The PDK used here is ASAP7 with modified .lib files: the timing, capacitance and power values were changed, while the .lef, .gds and wire RC files are unchanged. All results below are for the modified .lib, and differ from what the original PDK gives.

### config.mk
export PLATFORM = asap7
export DESIGN_NAME = panxi_sram_ctrl
export DESIGN_NICKNAME = d
export VERILOG_FILES = /design/src/rtl/panxi_sram_ctrl.sv
export SDC_FILE = /design/constraint.sdc
export NUM_CORES = 1
export LEC_CHECK = 0
export BC_NLDM_LIB_FILES = /design/modified/asap7sc7p5t_AO_RVT_FF_nldm_211120.lib /design/modified/asap7sc7p5t_INVBUF_RVT_FF_nldm_220122.lib /design/modified/asap7sc7p5t_OA_RVT_FF_nldm_211120.lib /design/modified/asap7sc7p5t_SIMPLE_RVT_FF_nldm_211120.lib /design/modified/asap7sc7p5t_SEQ_RVT_FF_nldm_220123.lib
export BUFFER_PORTS_ARGS = -buffer_cell BUFx2_ASAP7_75t_R
export CAP_MARGIN = 10
export CELL_PAD_IN_SITES_DETAIL_PLACEMENT = 0
export CELL_PAD_IN_SITES_GLOBAL_PLACEMENT = 1
export CORE_ASPECT_RATIO = 1.75
export CORE_UTILIZATION = 29
export CORNER = BC
export CTS_BUF_LIST = BUFx2_ASAP7_75t_R BUFx4_ASAP7_75t_R BUFx8_ASAP7_75t_R
export CTS_CLUSTER_DIAMETER = 20
export DETAILED_ROUTE_END_ITERATION = 7
export GPL_ROUTABILITY_DRIVEN = 0
export PLACE_DENSITY_LB_ADDON = 0.1
export SLEW_MARGIN = 15
export SYNTH_ARGS = -nofsm -noshare
export SYNTH_HDL_FRONTEND = slang
export SYNTH_SLANG_ARGS = --single-unit
### constraint.sdc
# times in ps, capacitances in fF
create_clock -name ACLK -period 1135 [get_ports ACLK]
set_clock_uncertainty 15 [all_clocks]
set_input_delay 113.5 -clock ACLK [delete_from_list [all_inputs] [get_ports ACLK]]
set_output_delay 113.5 -clock ACLK [all_outputs]
set_load 3 [all_outputs]
### src/rtl/panxi_sram_ctrl.sv
// rtl/panxi_sram_ctrl.sv - Valid/ready command front-end for the single-port SRAM macro wrapper
// PANXI_SRAM_CTRL_RSP_BUF_EN selects a 2-entry response FIFO; default is a single holding register.
module panxi_sram_ctrl #(
  parameter int ADDR_WIDTH = 10,
  parameter int DATA_WIDTH = 32
) (
  input  logic                    ACLK,
  input  logic                    ARESET,
  input  logic                    cmd_valid,
  output logic                    cmd_ready,
  input  logic                    cmd_write,
  input  logic [31:0]             cmd_addr,
  input  logic [DATA_WIDTH-1:0]   cmd_wdata,
  input  logic [DATA_WIDTH/8-1:0] cmd_wstrb,
  output logic                    rsp_valid,
  input  logic                    rsp_ready,
  output logic [DATA_WIDTH-1:0]   rsp_rdata,
  output logic                    rsp_err,
  output logic                    CEN,
  output logic                    GWEN,
  output logic [DATA_WIDTH-1:0]   AWEN,
  output logic [ADDR_WIDTH-1:0]   AADDR,
  output logic [DATA_WIDTH-1:0]   ADATA_XI,
  input  logic [DATA_WIDTH-1:0]   ADATA_XO
);

  logic                  accept;
  logic                  in_range;
  logic                  access;
  logic                  inflight;
  logic                  inflight_read;
  logic                  inflight_err;
  logic [DATA_WIDTH-1:0] inflight_rdata;
  logic [1:0]            fifo_count;
  logic [DATA_WIDTH-1:0] head_rdata;
  logic                  head_err;
  logic                  push;
  logic                  pop;
  logic [ADDR_WIDTH-1:0] aaddr_q;
  logic [DATA_WIDTH-1:0] adata_q;
  logic [1:0]            unused_addr_lsb;

  assign unused_addr_lsb = cmd_addr[1:0];

  // Gating with ARESET releases the SRAM pins the moment reset asserts, even mid-cycle.
  assign accept   = cmd_valid & cmd_ready & ~ARESET;
  assign in_range = (cmd_addr[31:ADDR_WIDTH+2] == '0);
  assign access   = accept & in_range;

  always_ff @(posedge ACLK or posedge ARESET) begin
    if (ARESET) begin
      aaddr_q <= '0;
      adata_q <= '0;
    end else if (access) begin
      aaddr_q <= cmd_addr[ADDR_WIDTH+1:2];
      adata_q <= cmd_wdata;
    end
  end

  always_comb begin
    CEN      = ~access;
    GWEN     = ~(access & cmd_write);
    AWEN     = '1;
    if (access && cmd_write) begin
      for (int i = 0; i < DATA_WIDTH/8; i++) begin
        AWEN[8*i +: 8] = {8{~cmd_wstrb[i]}};
      end
    end
    AADDR    = access ? cmd_addr[ADDR_WIDTH+1:2] : aaddr_q;
    ADATA_XI = access ? cmd_wdata : adata_q;
  end

  always_ff @(posedge ACLK or posedge ARESET) begin
    if (ARESET) begin
      inflight      <= 1'b0;
      inflight_read <= 1'b0;
      inflight_err  <= 1'b0;
    end else begin
      inflight      <= accept;
      inflight_read <= accept & ~cmd_write;
      inflight_err  <= accept & ~in_range;
    end
  end

  // SRAM read data is only valid this one cycle, so anything not taken now must be captured.
  assign inflight_rdata = (inflight && inflight_read && !inflight_err) ? ADATA_XO : '0;
  assign pop  = rsp_ready & (fifo_count != 2'd0);
  assign push = inflight & ~(rsp_ready & (fifo_count == 2'd0));

`ifdef PANXI_SRAM_CTRL_RSP_BUF_EN
  localparam logic [1:0] RSP_DEPTH = 2'd2;

  logic [DATA_WIDTH-1:0] fifo_rdata [2];
  logic                  fifo_err   [2];
  logic                  wr_first;

  assign wr_first = (fifo_count == 2'd0) || ((fifo_count == 2'd1) && pop);

  always_ff @(posedge ACLK or posedge ARESET) begin
    if (ARESET) begin
      fifo_count <= 2'd0;
      for (int i = 0; i < 2; i++) begin
        fifo_rdata[i] <= '0;
        fifo_err[i]   <= 1'b0;
      end
    end else begin
      if (pop) begin
        fifo_rdata[0] <= fifo_rdata[1];
        fifo_err[0]   <= fifo_err[1];
      end
      if (push) begin
        if (wr_first) begin
          fifo_rdata[0] <= inflight_rdata;
          fifo_err[0]   <= inflight_err;
        end else begin
          fifo_rdata[1] <= inflight_rdata;
          fifo_err[1]   <= inflight_err;
        end
      end
      fifo_count <= fifo_count + {1'b0, push} - {1'b0, pop};
    end
  end

  assign head_rdata = fifo_rdata[0];
  assign head_err   = fifo_err[0];
  assign cmd_ready  = ({1'b0, fifo_count} + {2'b00, inflight}) < 3'd2;
`else
  localparam logic [1:0] RSP_DEPTH = 2'd1;

  logic [DATA_WIDTH-1:0] hold_rdata;
  logic                  hold_err;

  always_ff @(posedge ACLK or posedge ARESET) begin
    if (ARESET) begin
      fifo_count <= 2'd0;
      hold_rdata <= '0;
      hold_err   <= 1'b0;
    end else begin
      if (push) begin
        hold_rdata <= inflight_rdata;
        hold_err   <= inflight_err;
      end
      fifo_count <= fifo_count + {1'b0, push} - {1'b0, pop};
    end
  end

  assign head_rdata = hold_rdata;
  assign head_err   = hold_err;
  assign cmd_ready  = ~inflight & (fifo_count == 2'd0);
`endif

  assign rsp_valid = inflight | (fifo_count != 2'd0);
  assign rsp_rdata = (fifo_count != 2'd0) ? head_rdata : inflight_rdata;
  assign rsp_err   = (fifo_count != 2'd0) ? head_err : (inflight & inflight_err);

  push_when_full_a: assert property (@(posedge ACLK) disable iff (ARESET)
    !(push && !pop && (fifo_count == RSP_DEPTH)));

endmodule

### asap7_excerpts/config.mk
# From asap7/config.mk (excerpt)
# A value set with ?= is a default, which the design's own settings replace.
export DONT_USE_CELLS          = *x1p*_ASAP7* *xp*_ASAP7*
export DONT_USE_CELLS          += SDF* ICG*
export PLACE_DENSITY ?= 0.60
export MIN_ROUTING_LAYER       ?= M2
export MIN_CLK_ROUTING_LAYER   ?= M4
export MAX_ROUTING_LAYER       ?= M7
### asap7_excerpts/tech.lef
# From asap7/lef/asap7_tech_1x_201209.lef (excerpt)
LAYER M1
  TYPE ROUTING ;
  DIRECTION VERTICAL ;
  PITCH 0.036 ;
  WIDTH 0.018 ;
END M1
LAYER M2
  TYPE ROUTING ;
  DIRECTION HORIZONTAL ;
  WIDTH 0.018 ;
  PITCH 0.045 0.036 ;
END M2
LAYER M3
  TYPE ROUTING ;
  DIRECTION VERTICAL ;
  PITCH 0.036 ;
  WIDTH 0.018 ;
END M3
LAYER M4
  TYPE ROUTING ;
  DIRECTION HORIZONTAL ;
  PITCH 0.048 ;
  WIDTH 0.024 ;
END M4
LAYER M5
  TYPE ROUTING ;
  DIRECTION VERTICAL ;
  PITCH 0.048 ;
  WIDTH 0.024 ;
END M5
LAYER M6
  TYPE ROUTING ;
  DIRECTION HORIZONTAL ;
  PITCH 0.064 ;
  WIDTH 0.032 ;
END M6
LAYER M7
  TYPE ROUTING ;
  DIRECTION VERTICAL ;
  PITCH 0.064 ;
  WIDTH 0.032 ;
  TYPE ROUTING ;
  DIRECTION VERTICAL ;
END M7
# From asap7/lef/asap7sc7p5t_28_R_1x_220121a.lef (excerpt)
SITE asap7sc7p5t
  CLASS CORE ;
  SIZE 0.054 BY 0.270 ;
END asap7sc7p5t
### asap7_excerpts/setRC.tcl
# From asap7/setRC.tcl (excerpt)
# Resistance in kohm and capacitance in fF, per um of wire. Final timing uses extracted values instead.
set_layer_rc -layer M2 -resistance 4.62311E-02 -capacitance 1.84542E-01
set_layer_rc -layer M3 -resistance 3.63251E-02 -capacitance 1.53955E-01
set_layer_rc -layer M4 -resistance 2.03083E-02 -capacitance 1.89434E-01
set_layer_rc -layer M5 -resistance 1.93005E-02 -capacitance 1.71593E-01
set_layer_rc -layer M6 -resistance 1.18619E-02 -capacitance 1.76146E-01
set_layer_rc -layer M7 -resistance 1.25311E-02 -capacitance 1.47030E-01
set_wire_rc -signal -resistance 3.23151E-02 -capacitance 1.73323E-01
set_wire_rc -clock -resistance 5.13971E-02 -capacitance 1.44549E-01
### asap7_excerpts/modified/cells.lib
/* modified .lib: these are not the original PDK's values */
/* Excerpt of the modified library that the flow read. Cells: for some kinds of gate, the type with
   the most total area after synthesis (run 1). Some cells of the worst setup path after layout (run
   1) are included. Some of that path's arcs have their delay table, with only the index points near
   the path's slews and loads. Further tables are examples, with their first few index points only.
   Units and nominal conditions, the same in each file, are given once. Other cells, attributes and
   tables are omitted. */
/* /design/modified/asap7sc7p5t_AO_RVT_FF_nldm_211120.lib (modified) */
library (asap7sc7p5t_AO_RVT_FF_nldm_211120) {
  delay_model : table_lookup;
  capacitive_load_unit (1,ff);
  leakage_power_unit : "1pW";
  time_unit : "1ps";
  voltage_unit : "1V";
  nom_voltage : 0.77;
  lu_table_template (delay_template_7x7_x1) {
    variable_1 : input_net_transition;
    variable_2 : total_output_net_capacitance;
  }
  power_lut_template (power_template_7x7_x1) {
    variable_1 : input_transition_time;
    variable_2 : total_output_net_capacitance;
  }
  cell (AO21x1_ASAP7_75t_R) {
    area : 0.08748;
    leakage_power () {
      value : 91.0368;
    }
    pin (Y) {
      direction : output;
      function : "(A1 * A2) + (B)";
      internal_power () {
        related_pin : "B";
        when : "(!A1 * !A2)";
        rise_power (power_template_7x7_x1) {
          index_1 ("5, 10, 20");
          index_2 ("0.72, 1.44");
          values ( \
            "0.154458, 0.161725", \
            "0.147042, 0.153021", \
            "0.142699, 0.148119" \
          );
        }
      }
    }
    pin (A1) {
      direction : input;
      capacitance : 0.570407;
    }
    pin (A2) {
      direction : input;
      capacitance : 0.583439;
    }
    pin (B) {
      direction : input;
      capacitance : 0.583706;
    }
  }
  cell (AO21x2_ASAP7_75t_R) {
    area : 0.10206;
    pin (Y) {
      direction : output;
      function : "(A1 * A2) + (B)";
      timing () {
        related_pin : "A2";
        timing_sense : positive_unate;
        timing_type : combinational;
        cell_fall (delay_template_7x7_x1) {
          index_1 ("40, 80, 160");
          index_2 ("1.44, 2.88, 5.76");
          values ( \
            "25.3449, 27.8406, 31.9531", \
            "31.8695, 34.4924, 38.6641", \
            "41.0796, 43.9336, 48.3844" \
          );
        }
      }
    }
    pin (A1) {
      direction : input;
      capacitance : 0.570064;
    }
    pin (A2) {
      direction : input;
      capacitance : 0.584713;
    }
    pin (B) {
      direction : input;
      capacitance : 0.584946;
    }
  }
}
/* /design/modified/asap7sc7p5t_INVBUF_RVT_FF_nldm_220122.lib (modified) */
library (asap7sc7p5t_INVBUF_RVT_FF_nldm_211120) {
  lu_table_template (delay_template_7x7_x1) {
    variable_1 : input_net_transition;
    variable_2 : total_output_net_capacitance;
  }
  cell (BUFx2_ASAP7_75t_R) {
    area : 0.0729;
    leakage_power () {
      value : 76.5412;
    }
    pin (Y) {
      direction : output;
      function : "A";
      timing () {
        related_pin : "A";
        timing_sense : positive_unate;
        timing_type : combinational;
        cell_fall (delay_template_7x7_x1) {
          index_1 ("5, 10, 20");
          index_2 ("1.44, 2.88, 5.76, 11.52");
          values ( \
            "12.8593, 14.9813, 18.6442, 25.3085", \
            "14.4317, 16.5553, 20.19, 26.8524", \
            "17.4323, 19.5642, 23.2016, 29.8234" \
          );
        }
      }
    }
    pin (A) {
      direction : input;
      capacitance : 0.640517;
    }
  }
  cell (BUFx3_ASAP7_75t_R) {
    area : 0.08748;
    pin (Y) {
      direction : output;
      function : "A";
      timing () {
        related_pin : "A";
        timing_sense : positive_unate;
        timing_type : combinational;
        cell_rise (delay_template_7x7_x1) {
          index_1 ("10, 20");
          index_2 ("23.04, 46.08");
          values ( \
            "31.9253, 51.4995", \
            "34.5081, 54.0971" \
          );
        }
      }
    }
    pin (A) {
      direction : input;
      capacitance : 0.769799;
    }
  }
  cell (INVx1_ASAP7_75t_R) {
    area : 0.04374;
    leakage_power () {
      value : 53.4906;
    }
    pin (Y) {
      direction : output;
      function : "!A";
    }
    pin (A) {
      direction : input;
      capacitance : 0.731576;
    }
  }
  cell (INVx2_ASAP7_75t_R) {
    area : 0.05832;
    pin (Y) {
      direction : output;
      function : "!A";
      timing () {
        related_pin : "A";
        timing_sense : negative_unate;
        timing_type : combinational;
        cell_rise (delay_template_7x7_x1) {
          index_1 ("5, 10");
          index_2 ("23.04, 46.08, 92.16");
          values ( \
            "33.815, 64.3489, 125.537", \
            "35.4735, 66.0234, 127.148" \
          );
        }
      }
    }
    pin (A) {
      direction : input;
      capacitance : 1.41288;
    }
  }
}
/* /design/modified/asap7sc7p5t_OA_RVT_FF_nldm_211120.lib (modified) */
library (asap7sc7p5t_OA_RVT_FF_nldm_211120) {
  lu_table_template (delay_template_7x7_x1) {
    variable_1 : input_net_transition;
    variable_2 : total_output_net_capacitance;
  }
  cell (OA211x2_ASAP7_75t_R) {
    area : 0.11664;
    leakage_power () {
      value : 88.9947;
    }
    pin (Y) {
      direction : output;
      function : "(A1 * B * C) + (A2 * B * C)";
      timing () {
        related_pin : "A1";
        timing_sense : positive_unate;
        timing_type : combinational;
        cell_rise (delay_template_7x7_x1) {
          index_1 ("5, 10, 20");
          index_2 ("1.44, 2.88, 5.76");
          values ( \
            "16.068, 18.4621, 22.4163", \
            "17.2463, 19.561, 23.5342", \
            "19.515, 21.8859, 25.8442" \
          );
        }
      }
    }
    pin (A1) {
      direction : input;
      capacitance : 0.487049;
    }
    pin (A2) {
      direction : input;
      capacitance : 0.513377;
    }
    pin (B) {
      direction : input;
      capacitance : 0.393315;
    }
    pin (C) {
      direction : input;
      capacitance : 0.402535;
    }
  }
}
/* /design/modified/asap7sc7p5t_SIMPLE_RVT_FF_nldm_211120.lib (modified) */
library (asap7sc7p5t_SIMPLE_RVT_FF_nldm_250407) {
  lu_table_template (delay_template_7x7) {
    variable_1 : input_net_transition;
    variable_2 : total_output_net_capacitance;
  }
  power_lut_template (power_template_7x7) {
    variable_1 : input_transition_time;
    variable_2 : total_output_net_capacitance;
  }
  cell (AND4x1_ASAP7_75t_R) {
    area : 0.10206;
    cell_leakage_power : 88.8395;
    leakage_power () {
      value : 88.8395;
    }
    pin (Y) {
      direction : output;
      function : "(A * B * C * D)";
      timing () {
        related_pin : "C";
        timing_sense : positive_unate;
        timing_type : combinational;
        cell_rise (delay_template_7x7) {
          index_1 ("40, 80, 160");
          index_2 ("0.72, 1.44, 2.88");
          values ( \
            "28.4327, 31.7329, 37.214", \
            "32.3123, 35.6853, 41.2497", \
            "38.1604, 41.7046, 47.4499" \
          );
        }
      }
    }
    pin (A) {
      direction : input;
      capacitance : 0.62471;
    }
    pin (B) {
      direction : input;
      capacitance : 0.583166;
    }
    pin (C) {
      direction : input;
      capacitance : 0.581505;
    }
    pin (D) {
      direction : input;
      capacitance : 0.598553;
    }
  }
  cell (NAND2x1_ASAP7_75t_R) {
    area : 0.08748;
    cell_leakage_power : 128.52;
    leakage_power () {
      value : 128.52;
    }
    pin (Y) {
      direction : output;
      function : "(!A) + (!B)";
    }
    pin (A) {
      direction : input;
      capacitance : 0.841604;
    }
    pin (B) {
      direction : input;
      capacitance : 0.842829;
    }
  }
  cell (NAND3x2_ASAP7_75t_R) {
    area : 0.2916;
    pin (Y) {
      direction : output;
      function : "(!A) + (!B) + (!C)";
      timing () {
        related_pin : "A";
        timing_sense : negative_unate;
        timing_type : combinational;
        cell_fall (delay_template_7x7) {
          index_1 ("80, 160, 320");
          index_2 ("23.04, 46.08, 92.16");
          values ( \
            "36.9937, 56.4745, 92.171", \
            "46.434, 71.6272, 110.733", \
            "56.8044, 90.1891, 140.802" \
          );
        }
      }
    }
    pin (A) {
      direction : input;
      capacitance : 2.25506;
    }
    pin (B) {
      direction : input;
      capacitance : 2.20033;
    }
    pin (C) {
      direction : input;
      capacitance : 2.04149;
    }
  }
  cell (NOR2x1_ASAP7_75t_R) {
    area : 0.08748;
    cell_leakage_power : 65.1395;
    leakage_power () {
      value : 65.1395;
    }
    pin (Y) {
      direction : output;
      function : "(!A * !B)";
      timing () {
        related_pin : "A";
        timing_sense : negative_unate;
        timing_type : combinational;
        cell_rise (delay_template_7x7) {
          index_1 ("5, 10");
          index_2 ("0.72, 1.44");
          values ( \
            "4.94239, 6.31843", \
            "5.83015, 7.25011" \
          );
        }
      }
      internal_power () {
        related_pin : "B";
        rise_power (power_template_7x7) {
          index_1 ("5, 10, 20");
          index_2 ("0.72, 1.44, 2.88");
          values ( \
            "0.646882, 0.661832, 0.673855", \
            "0.630261, 0.642659, 0.658997", \
            "0.627324, 0.633615, 0.644034" \
          );
        }
      }
    }
    pin (A) {
      direction : input;
      capacitance : 0.882446;
    }
    pin (B) {
      direction : input;
      capacitance : 0.894394;
    }
  }
  cell (OR4x1_ASAP7_75t_R) {
    area : 0.10206;
    cell_leakage_power : 83.9968;
    leakage_power () {
      value : 83.9968;
    }
    pin (Y) {
      direction : output;
      function : "(A) + (B) + (C) + (D)";
      timing () {
        related_pin : "A";
        timing_sense : positive_unate;
        timing_type : combinational;
        cell_rise (delay_template_7x7) {
          index_1 ("5, 10");
          index_2 ("0.72, 1.44, 2.88");
          values ( \
            "10.1698, 12.2696, 16.2076", \
            "11.6229, 13.7252, 17.6747" \
          );
        }
      }
    }
    pin (A) {
      direction : input;
      capacitance : 0.538683;
    }
    pin (B) {
      direction : input;
      capacitance : 0.503189;
    }
    pin (C) {
      direction : input;
      capacitance : 0.502114;
    }
    pin (D) {
      direction : input;
      capacitance : 0.516963;
    }
  }
  cell (TIEHIx1_ASAP7_75t_R) {
    area : 0.04374;
    cell_leakage_power : 1.17619;
    leakage_power () {
      value : 1.17619;
    }
    pin (H) {
      direction : output;
      function : "1";
    }
  }
  cell (XNOR2x2_ASAP7_75t_R) {
    area : 0.16038;
    cell_leakage_power : 174.432;
    leakage_power () {
      value : 174.432;
    }
    pin (Y) {
      direction : output;
      function : "(A * B) + (!A * !B)";
      timing () {
        related_pin : "A";
        timing_sense : non_unate;
        timing_type : combinational;
        cell_rise (delay_template_7x7) {
          index_1 ("5, 10");
          index_2 ("1.44, 2.88, 5.76");
          values ( \
            "16.3809, 18.1721, 21.3881", \
            "17.2937, 19.0892, 22.3019" \
          );
        }
      }
    }
    pin (A) {
      direction : input;
      capacitance : 1.23375;
    }
    pin (B) {
      direction : input;
      capacitance : 1.15635;
    }
  }
}
/* /design/modified/asap7sc7p5t_SEQ_RVT_FF_nldm_220123.lib (modified) */
library (asap7sc7p5t_SEQ_RVT_FF_nldm_220123) {
  lu_table_template (delay_template_7x7) {
    variable_1 : input_net_transition;
    variable_2 : total_output_net_capacitance;
  }
  power_lut_template (passive_power_template_7x1) {
    variable_1 : input_transition_time;
  }
  cell (DFFASRHQNx1_ASAP7_75t_R) {
    area : 0.37908;
    leakage_power () {
      value : 257.406;
    }
    pin (QN) {
      direction : output;
      function : "IQN";
      timing () {
        related_pin : "CLK";
        timing_sense : non_unate;
        timing_type : rising_edge;
        cell_rise (delay_template_7x7) {
          index_1 ("5, 10, 20");
          index_2 ("0.72, 1.44");
          values ( \
            "40.6383, 44.5234", \
            "42.3049, 46.2011", \
            "45.2835, 49.1801" \
          );
        }
      }
    }
    pin (CLK) {
      direction : input;
      capacitance : 0.553467;
      internal_power () {
        when : "(!D * !RESETN * !SETN * !QN)";
        rise_power (passive_power_template_7x1) {
          index_1 ("5, 10");
          values ( \
            "0.24753, 0.243948" \
          );
        }
      }
    }
    pin (D) {
      direction : input;
      capacitance : 0.685772;
    }
    pin (RESETN) {
      direction : input;
      capacitance : 0.8832;
    }
    pin (SETN) {
      direction : input;
      capacitance : 1.28091;
    }
    ff (IQN,IQNN) {
      clear : "!SETN";
      clocked_on : "CLK";
      next_state : "!D";
      preset : "!RESETN";
    }
  }
}
# results with the modified .lib
-- Use of the excerpt's cells after synthesis (run 1)
- instances and area (cell type ; number ; total area (um^2)):
    DFFASRHQNx1 ; 80 ; 30.326
    AO21x1 ; 79 ; 6.911
    NOR2x1 ; 66 ; 5.774
    AND4x1 ; 43 ; 4.389
    BUFx2 ; 54 ; 3.937
    AO21x2 ; 26 ; 2.654
    INVx1 ; 50 ; 2.187
    NAND2x1 ; 7 ; 0.612
    OR4x1 ; 5 ; 0.510
    BUFx3 ; 4 ; 0.350
    NAND3x2 ; 1 ; 0.292
    OA211x2 ; 2 ; 0.233
    XNOR2x2 ; 1 ; 0.160
    TIEHIx1 ; 1 ; 0.044
    types not in the excerpt (12) ; 52 ; 5.263
    all cells ; 471 ; 63.642

-- Slew, load and delay along the final worst setup path (run 1)
With extracted wires. A load is pins plus wire; the timer also models wire resistance, so a delay can differ from the table's value at that load.
- kind: input-to-output
- input arrival: 113.5 ps
- arcs (cell type ; pins ; edge in and out ; input wire delay (ps) ; slew at the input (ps) ; fanout ; output load (fF) ; arc delay (ps) ; arrival at the output (ps)):
    BUFx2 ; A to Y ; fall to fall ; 0.1 ; 0.2 ; 1 ; 1.52 ; 11.4 ; 125.0
    INVx2 ; A to Y ; fall to rise ; 0.1 ; 6.9 ; 40 ; 42.38 ; 44.2 ; 169.3
    AND4x1 ; C to Y ; rise to rise ; 21.5 ; 157.1 ; 1 ; 0.97 ; 39.1 ; 230.0
    BUFx3 ; A to Y ; rise to rise ; 0.1 ; 15.5 ; 47 ; 38.11 ; 40.0 ; 270.2
    NAND3x2 ; A to Y ; rise to fall ; 1.9 ; 84.6 ; 42 ; 31.86 ; 41.3 ; 313.4
    AO21x2 ; A2 to Y ; fall to fall ; 10.1 ; 90.4 ; 2 ; 2.06 ; 34.2 ; 357.6
    BUFx2 ; A to Y ; fall to fall ; 0.2 ; 11.7 ; 1 ; 3.27 ; 17.4 ; 375.2
- arrival: 375.6 ps
- required time: 1006.5 ps
- setup slack: 630.9 ps

# results with the modified .lib
==> key figures, run 1 <==
Die
  • Starting Density: 29.4%
  • Full die area: roughly 290 um2
  • DIE WIDTH: around 13 um
  • Die Height: 21.6 um
  • Core area: around 220 um2
  • Num ports: approximately 220
  • FP Rows: 72

Finish
  • Fillers: 1,149
  • Share of layout cells above drive strength 1: a little over two fifths
  • Layout area overhead: 31.8%
  • Fin util: 38.8%
  • Ant. Diodes: 0
  • Area of the multi-input gates: 26.1 um2
  • Register area: between 30 and 40 um2
  • Nets: 820
  • Design Area, Final: 83.8 um2

Flow run
  • Max-Cap Viols: 0

STA
  • RSZ-0062 raised after global routing: no
  • Max frequency: approximately 2000 MHz
  • Tcrit/Tclk final: between 40% and 50%
  • Final Hold Viols: 0
  • Worst rel slew slack: 45.8%
  • Slew Limit Fails: 0
  • Slew at the pin closest to its max-slew limit: between 150 and 200 ps
  • Sum of negative setup slack: 0 ps
  • Final setup viols: 0
  • Final min period: between 500 and 600 ps
  • Final worst slack: between 600 and 700 ps
  • Fin Hold WS: roughly 26 ps

Pwr
  • Logic pwr share: 22.9%
  • Clock network fraction of design power: between 40% and 50%
  • Pint: 0.000109 W
  • Worst vdd ir: between 0.0008 and 0.0009 V
  • Switching pwr: about 0.000064 W
  • Leakage: just over 50 nW
  • Seq pwr share: 27.5%
  • Power Dens Cells: just over 2000 nW/um2
  • Switching portion of total power: a little under two fifths

GRT
  • Total track usage: under 10%
  • Vias in the first global route: roughly 5,000
  • First-pass GRT wire length: roughly 2500 um
  • Largest net degree at the start of global routing: 69
  • Overflow left after global routing: 0

Worst setup path
  • Worst path required time: a little over 1000 ps
  • Worst Path Arrival: between 300 and 400 ps
  • Critical Path Fanout Max: 47
  • Worst Setup Path Type: input port to output port
  • Crit path launch type: input port
  • Crit path capture type: output port

Placed design
  • Dpl hpwl: between 1000 and 1500 um
  • Cell Area, Placed: 82.1 um2
  • IO Port Bufs: ~210
  • Placement Setup Slack: ~640 ps

Routing
  • Routed length on M4: roughly 160 um
  • Drt total wl: 1580 um
  • 1st-pass router iterations: 4
  • M3 wire len: approximately 730 um
  • Vias/cell: 5.74
  • Post-route ant nets: 0
  • M2 wire length: roughly 590 um
  • WL/cell: about 1.8 um
  • DRC violations left: 0
  • Vias: between 4,000 and 5,000
  • Initial drt markers: 88

Clock network
  • Cts hold-fix bufs: 0
  • Setup bufs post-CTS: 0
  • Clock transition at path regs: approximately 19 ps
  • Num CTS Buffers: 9
  • Clock Root Buffer: BUFx4
  • Post-CTS sizing: 0
  • Clock latency on the worst-skew pair: 47 ps
  • CTS tree: built
  • H-tree Lvls: 3
  • Clock Sinks: 80
  • Maximum clock path buffer count: 2

Logic synthesis
  • Unique cell type count in the Yosys netlist: 26
  • Syn Inst Count: 471
  • Simple-Gate Fraction of Synth Area: 23.9%
  • Proportion of netlist area held by the largest area contributor: roughly 48%
  • Yosys top cell by area: DFFASRHQNx1
  • Asr flop ratio synth: 100%
  • Yosys warnings: 1
  • Register area share after synthesis: around 48%
  • Syn avg cell area: 0.135 um2
  • Synth cell count leaders: DFFASRHQNx1, AO21x1, NOR2x1
  • Area share of fa/ha/maj cells after synthesis: 0%
  • Mapped Area: approximately 64 um2
  • Most instantiated library cell after synthesis: DFFASRHQNx1
  • Top FF cell, synth: DFFASRHQNx1
  • Ranking of synthesized cells by area: DFFASRHQNx1, AO21x1, NOR2x1, AND4x1, BUFx2
  • Compound-Gate Fraction of Synth Area: between 10% and 20%
  • XOR/XNOR share of the synthesized area: 0.252%
  • Seq cells post-synth: 80
  • Largest family of logic cells by synthesized area: simple AND/OR/NAND/NOR gates

Status
  • Status: finished clean

Worst hold path
  • Hold/Removal Path Class: flip-flop to flip-flop
## worst paths after layout
| kind | depth (start not counted) | to | start | slack, ps |
|---|---|---|---|---|
| min in group asynchronous | 2 | head_rdata[27] | ARESET | 72 |
| min | 1 | adata_q[21] | adata_q[21] | 26 |
| max reg2reg | 5 | adata_q[26] | fifo_count[0] | 821 |
| max | 7 | ADATA_XI[26] | ARESET | 631 |
| min reg2reg | 1 | adata_q[21] | adata_q[21] | 26 |
| max in group asynchronous | 3 | adata_q[26] | ARESET | 932 |
## flip-flops by register name, indices dropped and copies added, names as in the netlist
name / count
head_rdata: 32
aaddr_q: 10
adata_q: 32
fifo_count: 2
head_err: 1
inflight_err: 1
inflight_read: 1
inflight: 1
## cell type report
| class | instances | area share (%) |
|---|---|---|
| sequential | 80 | 36.2 |
| multi-input combinational | 278 | 31.1 |
| timing repair buffer | 216 | 18.8 |
| tap | 144 | 5.01 |
| tie | 80 | 4.17 |
| inverter | 50 | 2.63 |
| clock buffer | 14 | 1.90 |
| clock inverter | 2 | 0.174 |
## cells by family (layout without fill, tap and decap cells)
logic type,count (synthesis),count (layout)
flops,80,80
buf+inv,112,282
other cells,1,80
xor+xnor,1,1
simple gates,162,162
compound gates,115,115
## cell usage in the layout (no fill, tap or decap), types with 2 or more instances in the layout
cell type	n
BUFx2	215
DFFASRHQNx1	80
TIEHIx1	80
AO21x1	79
NOR2x1	66
INVx1	49
AND4x1	43
AND2x2	32
AO21x2	26
BUFx4	9
NAND2x1	7
AOI21x1	5
OR4x1	5
AND3x1	3
BUFx8	3
BUFx3	3
OA21x2	2
OA211x2	2
INVx3	2
## power by group through the flow
stage	sequential, W	clock [W]	combinational (W)
3_3_place_gp	0.0000488	0	0.0000395
6_report	0.0000474	0.0000858	0.0000395
4_1_cts	0.0000475	0.0000873	0.0000399
3_5_place_dp	0.0000488	0	0.0000398
5_1_grt	0.0000475	0.0000904	0.0000420
2_1_floorplan	0.0000487	0	0.0000302
## metrics by stage
| stage | power, W | std cells |
|---|---|---|
| after floorplan | 0.0000789 | 550 |
| after detailed placement | 0.0000886 | 848 |
| after CTS | 0.000175 | 864 |
| final | 0.000173 | 864 |
| after global routing | 0.000180 | 864 |
| after global placement | 0.0000883 | 848 |
## critical path, stage by stage
cell     delay [ps]
BUFx2            11
INVx2            44
AND4x1           39
BUFx3            40
NAND3x2          41
AO21x2           34
BUFx2            17
## metal layers
metal / part of all wire, % / track usage, % / up-vias
M7: 0 / 0 / -
M6: 0 / 0 / 0
M5: 6.6 / 3.02 / 0
M4: 10 / 3.45 / 110
M3: 46 / 12.7 / 306
M2: 37 / 13.7 / 2612
M1: - / - / 1931
Power figures use the tool's default switching activity.
==> inputs of run 2 (changes only) <==
- clock period: 1135 -> 460 ps (I/O delays scaled with it)
# results with the modified .lib
==> run 2 against run 1 <==
Compared with the run above: worst hold slack worse by 22 ps; worst setup slack worse by 550 ps; sequential cell count stayed put; cell count increased by 0.23%; register-to-register slack got worse by 640 ps; critical path depth is 1 lower; final area fell by 0.10%; routed wire length fell by 0.70%; first-iteration DRC count down 22%.
==> key figures, run 2 (synthesis gave the netlist of run 1 again) <==
Finish
  • Register area: roughly 30 um2
  • Share of layout cells above drive strength 1: approximately two fifths
  • Area of the multi-input gates: ~26 um2
  • Nets: slightly above 800
  • Fillers: ~1,200
  • Fin util: around 39%
  • Ant. Diodes: 0
  • Commonest non-fill, non-tap cell in the layout: BUFx2
  • Most frequent cells in the layout: BUFx2, DFFASRHQNx1, TIEHIx1
  • Layout area overhead: 31.6%

STA
  • Final min period: ~380 ps
  • Final worst slack: about 80 ps
  • Sum of negative setup slack: 0 ps
  • Slew Limit Fails: 0
  • Fin Hold WS: approximately 4 ps
  • Worst rel slew slack: between 40% and 50%
  • RSZ-0062 raised after global routing: no
  • Final setup viols: 0
  • Tcrit/Tclk final: between 80 and 90%
  • Final Hold Viols: 0
  • Slew at the pin closest to its max-slew limit: around 170 ps
  • Max frequency: ~2600 MHz

Pwr
  • Leakage: about 51 nW
  • Worst vdd ir: approximately 0.0017 V
  • Total power: between 0.0003 and 0.0004 W
  • Power Dens Cells: 4540 nW/um2

GRT
  • First-pass GRT wire length: about 2500 um
  • Largest net degree at the start of global routing: 81
  • Overflow left after global routing: 0
  • Vias in the first global route: between 4,000 and 5,000
  • Total track usage: under 10%

Worst setup path
  • Crit path max-delay family: simple AND/OR/NAND/NOR gates
  • Worst path required time: ~400 ps
  • RR Endpoint: head_rdata[25]
  • Worst Reg-to-Reg Cells: 5
  • Worst R2R Setup Slack: about 180 ps
  • Worst Setup Path Type: flip-flop to output port
  • Levels on crit path: 6
  • Crit path cell chain: AND2x4 > AND4x1 > BUFx3 > NAND3x2 > AO21x2 > BUFx2
  • Worst path bufs/invs: 2
  • Worst setup path endpoint: ADATA_XI[26]
  • Worst Setup SP: fifo_count[0]
  • Max stage delay on crit path: between 60 and 70 ps
  • Reg2reg start: fifo_count[0]
  • Crit path launch type: flip-flop
  • Slowest cell on the critical path: DFFASRHQNx1
  • Critical Path Fanout Max: 47
  • Crit path capture type: output port
  • Worst Path Arrival: between 300 and 400 ps

Routing
  • DRC violations left: 0
  • WL/cell: about 1.8 um
  • Vias: roughly 5,000
  • Drt total wl: ~1600 um
  • Initial drt markers: around 70
  • Vias/cell: 5.72
  • Post-route ant nets: 0
  • 1st-pass router iterations: 2

Die
  • Starting Density: 29.4%
  • Die Height: ~22 um
  • Full die area: roughly 290 um2
  • Num ports: roughly 220
  • DIE WIDTH: 13.2 um
  • FP Rows: 72
  • Core area: 216 um2

Clock network
  • CTS tree: built
  • H-tree Lvls: 3
  • Clock latency on the worst-skew pair: about 46 ps
  • Clock Sinks: 80
  • Maximum clock path buffer count: 2
  • Clock transition at path regs: 19 ps
  • Num CTS Buffers: 9
  • Clock Root Buffer: BUFx4
  • Setup bufs post-CTS: 0

Worst hold path
  • Hold/Removal Path Class: input port to flip-flop

Flow run
  • Max-Cap Viols: 0

Placed design
  • IO Port Bufs: ~210
  • Placement Setup Slack: 143 ps
  • Dpl hpwl: around 1100 um

Status
  • Status: finished clean
## run 2: metrics by stage
stage          instance area [um2]  std cells
4_1_cts                       83.8        866
3_3_place_gp                  82.4        851
5_1_grt                       83.8        866
2_1_floorplan                 67.1        550
6_report                      83.8        866
3_5_place_dp                  82.4        851
## run 2: metal layers
layer | vias to the layer above | routed length, um | track usage (%)
M2 | 2561 | 576 | 14.2
M4 | 111 | 162 | 3.18
M6 | 0 | 0 | 0
M5 | 0 | 104 | 3.17
M1 | 1938 | - | -
M7 | - | 0 | 0
M3 | 340 | 725 | 12.9
## run 2: what timing repair did
| action | in CTS | in global routing |
|---|---|---|
| hold buffers | 2 | 0 |
| hold endpoints to repair | 1 | 0 |
| gates resized for setup | 0 | 0 |
## run 2: layout make-up
class	count	share of cell area, %
clock buffer	11	1.27
clock inverter	2	0.139
inverter	50	2.63
multi-input combinational	278	31.2
sequential	80	36.2
tap	144	5.01
tie	80	4.18
timing repair buffer	221	19.4
## run 2: how the worst min path moves through the flow
| stage | depth (start not counted) | startpoint | slack [ps] | to |
|---|---|---|---|---|
| finish | 3 | cmd_addr[9] | 4 | aaddr_q[7] |
| global placement | 1 | adata_q[21] | 25 | adata_q[21] |
| CTS | 3 | cmd_addr[11] | 2 | aaddr_q[9] |
| global route | 3 | cmd_addr[7] | 0.1 | aaddr_q[5] |
| detailed placement | 1 | adata_q[21] | 26 | adata_q[21] |
| floorplan | 1 | cmd_write | 24 | inflight_read |
## run 2: worst register-to-register path, stage by stage (launching register included)
cell and delay [ps]:
DFFASRHQNx1 66, AND2x4 26, BUFx3 33, AOI21x1 36, BUFx3 56, AO21x1 35
## run 2: report_power, final
part | internal [W] | switching, W
sequential | 0.000113 | 0.00000436
clock | 0.0000741 | 0.0000898
combinational | 0.0000432 | 0.0000563
==> inputs of run 3 (changes only) <==
- ABC_AREA: not set -> 1
- clock period: 460 -> 372 ps (I/O delays scaled with it)
# results with the modified .lib
==> run 3 against run 2 <==
Compared with the run above: routed wire length rose by 8.3%; worst hold slack got worse by 1.2 ps; critical path depth did not move; global-route usage rose by 0.18 points; die area rose by 9.9%; combinational power rose to 3.6 times the previous value; worst setup slack got worse by 32 ps; via count rose by 13%.
==> key figures, run 3 <==
Status
  • Status: finished clean

Routing
  • M3 wire len: ~800 um
  • Vias/cell: ~5.3
  • Post-route ant nets: 0
  • 1st-pass router iterations: 3
  • Drt total wl: between 1500 and 2000 um
  • WL/cell: between 1.5 and 2 um
  • Routed length on M4: roughly 210 um
  • DRC violations left: 0
  • Vias: 5,595
  • Initial drt markers: 73
  • M2 wire length: ~620 um

GRT
  • Largest net degree at the start of global routing: between 80 and 90
  • Total track usage: under 10%
  • Vias in the first global route: between 5,000 and 6,000
  • First-pass GRT wire length: ~2800 um
  • Overflow left after global routing: 0

Worst setup path
  • Crit path max-delay family: simple AND/OR/NAND/NOR gates
  • Slowest cell on the critical path: DFFASRHQNx1
  • Crit path capture type: output port
  • Worst path required time: ~320 ps
  • Crit path launch type: flip-flop
  • Worst path bufs/invs: 2
  • Worst Setup Path Type: flip-flop to output port
  • Max stage delay on crit path: between 60 and 70 ps
  • Critical Path Fanout Max: 48
  • Crit path cell chain: INVx2 > NOR2x2 > NAND3x2 > NOR3x2 > NAND3x1 > BUFx2
  • Worst Path Arrival: ~270 ps

Die
  • Starting Density: approximately 29%
  • Full die area: between 300 and 400 um2
  • Num ports: roughly 220
  • Die Height: ~23 um
  • FP Rows: 76
  • DIE WIDTH: between 10 and 15 um
  • Core area: ~240 um2

Logic synthesis
  • Top FF cell, synth: DFFASRHQNx1
  • Seq cells post-synth: 80
  • Yosys warnings: 1
  • Yosys top cell by area: DFFASRHQNx1
  • Proportion of netlist area held by the largest area contributor: a little over two fifths
  • Synth cell count leaders: NOR2x1, DFFASRHQNx1, AO21x1
  • Register area share after synthesis: 42.8%
  • Most instantiated library cell after synthesis: NOR2x1
  • Mapped Area: slightly above 70 um2
  • Asr flop ratio synth: 100%
  • Ranking of synthesized cells by area: DFFASRHQNx1, NOR2x1, NOR3x1, AO21x1, BUFx2
  • Unique cell type count in the Yosys netlist: 22
  • Syn Inst Count: around 530
  • Syn avg cell area: 0.134 um2

STA
  • RSZ-0062 raised after global routing: no
  • Final Hold Viols: 0
  • Worst rel slew slack: between 50% and 60%
  • Final setup viols: 0
  • Sum of negative setup slack: 0 ps
  • Max frequency: a little over 3000 MHz
  • Slew at the pin closest to its max-slew limit: 131 ps
  • Fin Hold WS: around 2.8 ps
  • Slew Limit Fails: 0
  • Final min period: about 320 ps
  • Tcrit/Tclk final: approximately 87%

Finish
  • Ant. Diodes: 0
  • Nets: about 1,000
  • Finished Layout Cells: around 1,100
  • Share of layout cells above drive strength 1: between 40% and 50%
  • Layout area overhead: 42.2%
  • Fillers: roughly 1,300
  • Commonest non-fill, non-tap cell in the layout: BUFx2
  • Most frequent cells in the layout: BUFx2, NOR2x1, DFFASRHQNx1, TIEHIx1, AO21x1

Clock network
  • CTS tree: built
  • Clock latency on the worst-skew pair: approximately 47 ps
  • H-tree Lvls: 3
  • Num CTS Buffers: 9
  • Maximum clock path buffer count: 2
  • Clock Sinks: 80
  • Clock Root Buffer: BUFx4
  • Setup bufs post-CTS: 0
  • Clock transition at path regs: 17 ps

Pwr
  • Leakage: around 58 nW
  • Total power: roughly 0.0008 W
  • Worst vdd ir: ~0.0035 V
  • Power Dens Cells: around 8000 nW/um2

Worst hold path
  • Hold/Removal Path Class: input port to async pin

Placed design
  • Dpl cells: 919
  • Dpl hpwl: about 1200 um
  • IO Port Bufs: approximately 210

Flow run
  • Max-Cap Viols: 0
[run 3: final cells by class]
type	instances	area (um2)	area share, %
flip-flops and latches	80	30.3	30.1
tie cells	80	3.50	3.48
repair buffers	341	25.2	25.0
multi-input cells	332	33.3	33.1
clock buffers	15	1.56	1.55
well taps	152	4.43	4.40
inverters	53	2.38	2.36
[run 3: cell families (layout without fill, tap and decap cells)]
family	Yosys count	after routing	share of synthesized area [%]
and+or+nand+nor	261	261	37.9
buffers and inverters	115	409	10.1
DFF	80	80	42.8
AOI/OAI and AO/OA	68	68	8.46
xor gates and xnor gates	3	3	0.679
other	1	80	0.0618
[run 3: final timing paths]
kind / cells past startpoint / slack (ps) / startpoint / endpoint
min in group ACLK: 5 / 5 / cmd_wdata[29] / adata_q[29]
hold / removal: 3 / 3 / ARESET / adata_q[17]
setup reg to reg: 5 / 145 / inflight / head_rdata[25]
setup / recovery: 6 / 50 / inflight / AWEN[25]
hold reg to reg: 3 / 30 / adata_q[14] / adata_q[14]
max in group asynchronous: 3 / 307 / ARESET / adata_q[1]
[run 3: what timing repair did]
action / CTS / global route
hold buffers: 119 / 0
endpoints found under the hold margin: 77 / 0
resized for setup: 0 / 0
[run 3: report_power, final]
group	internal (W)	switching, W	leakage (nW)
sequential	0.000171	0.0000227	10.8
clock	0.000132	0.000114	1.02
combinational	0.000177	0.000186	46.1
[run 3: metal layers]
layer | GRT usage [%] | up-vias | share of wire (%)
M7 | 0 | - | 0
M6 | 0 | 0 | 0
M5 | 2.48 | 0 | 3.9
M4 | 4.53 | 77 | 13
M3 | 13.8 | 305 | 47
M2 | 13.4 | 2937 | 37
M1 | - | 2276 | -
[run 3: stage by stage]
step	cell area [um2]	worst slack [ps]	util, %
after global placement	90.5	107	37.4
after floorplan	74.3	51.6	-
after global routing	101	35.2	41.7
after detailed placement	90.5	104	37.4
after CTS	101	46.3	41.7
final	101	50.2	41.7
[run 3: tightest hold or removal path, cell delays in order]
cell	delay [ps]
BUFx2	11
INVx2	7
BUFx6f	37
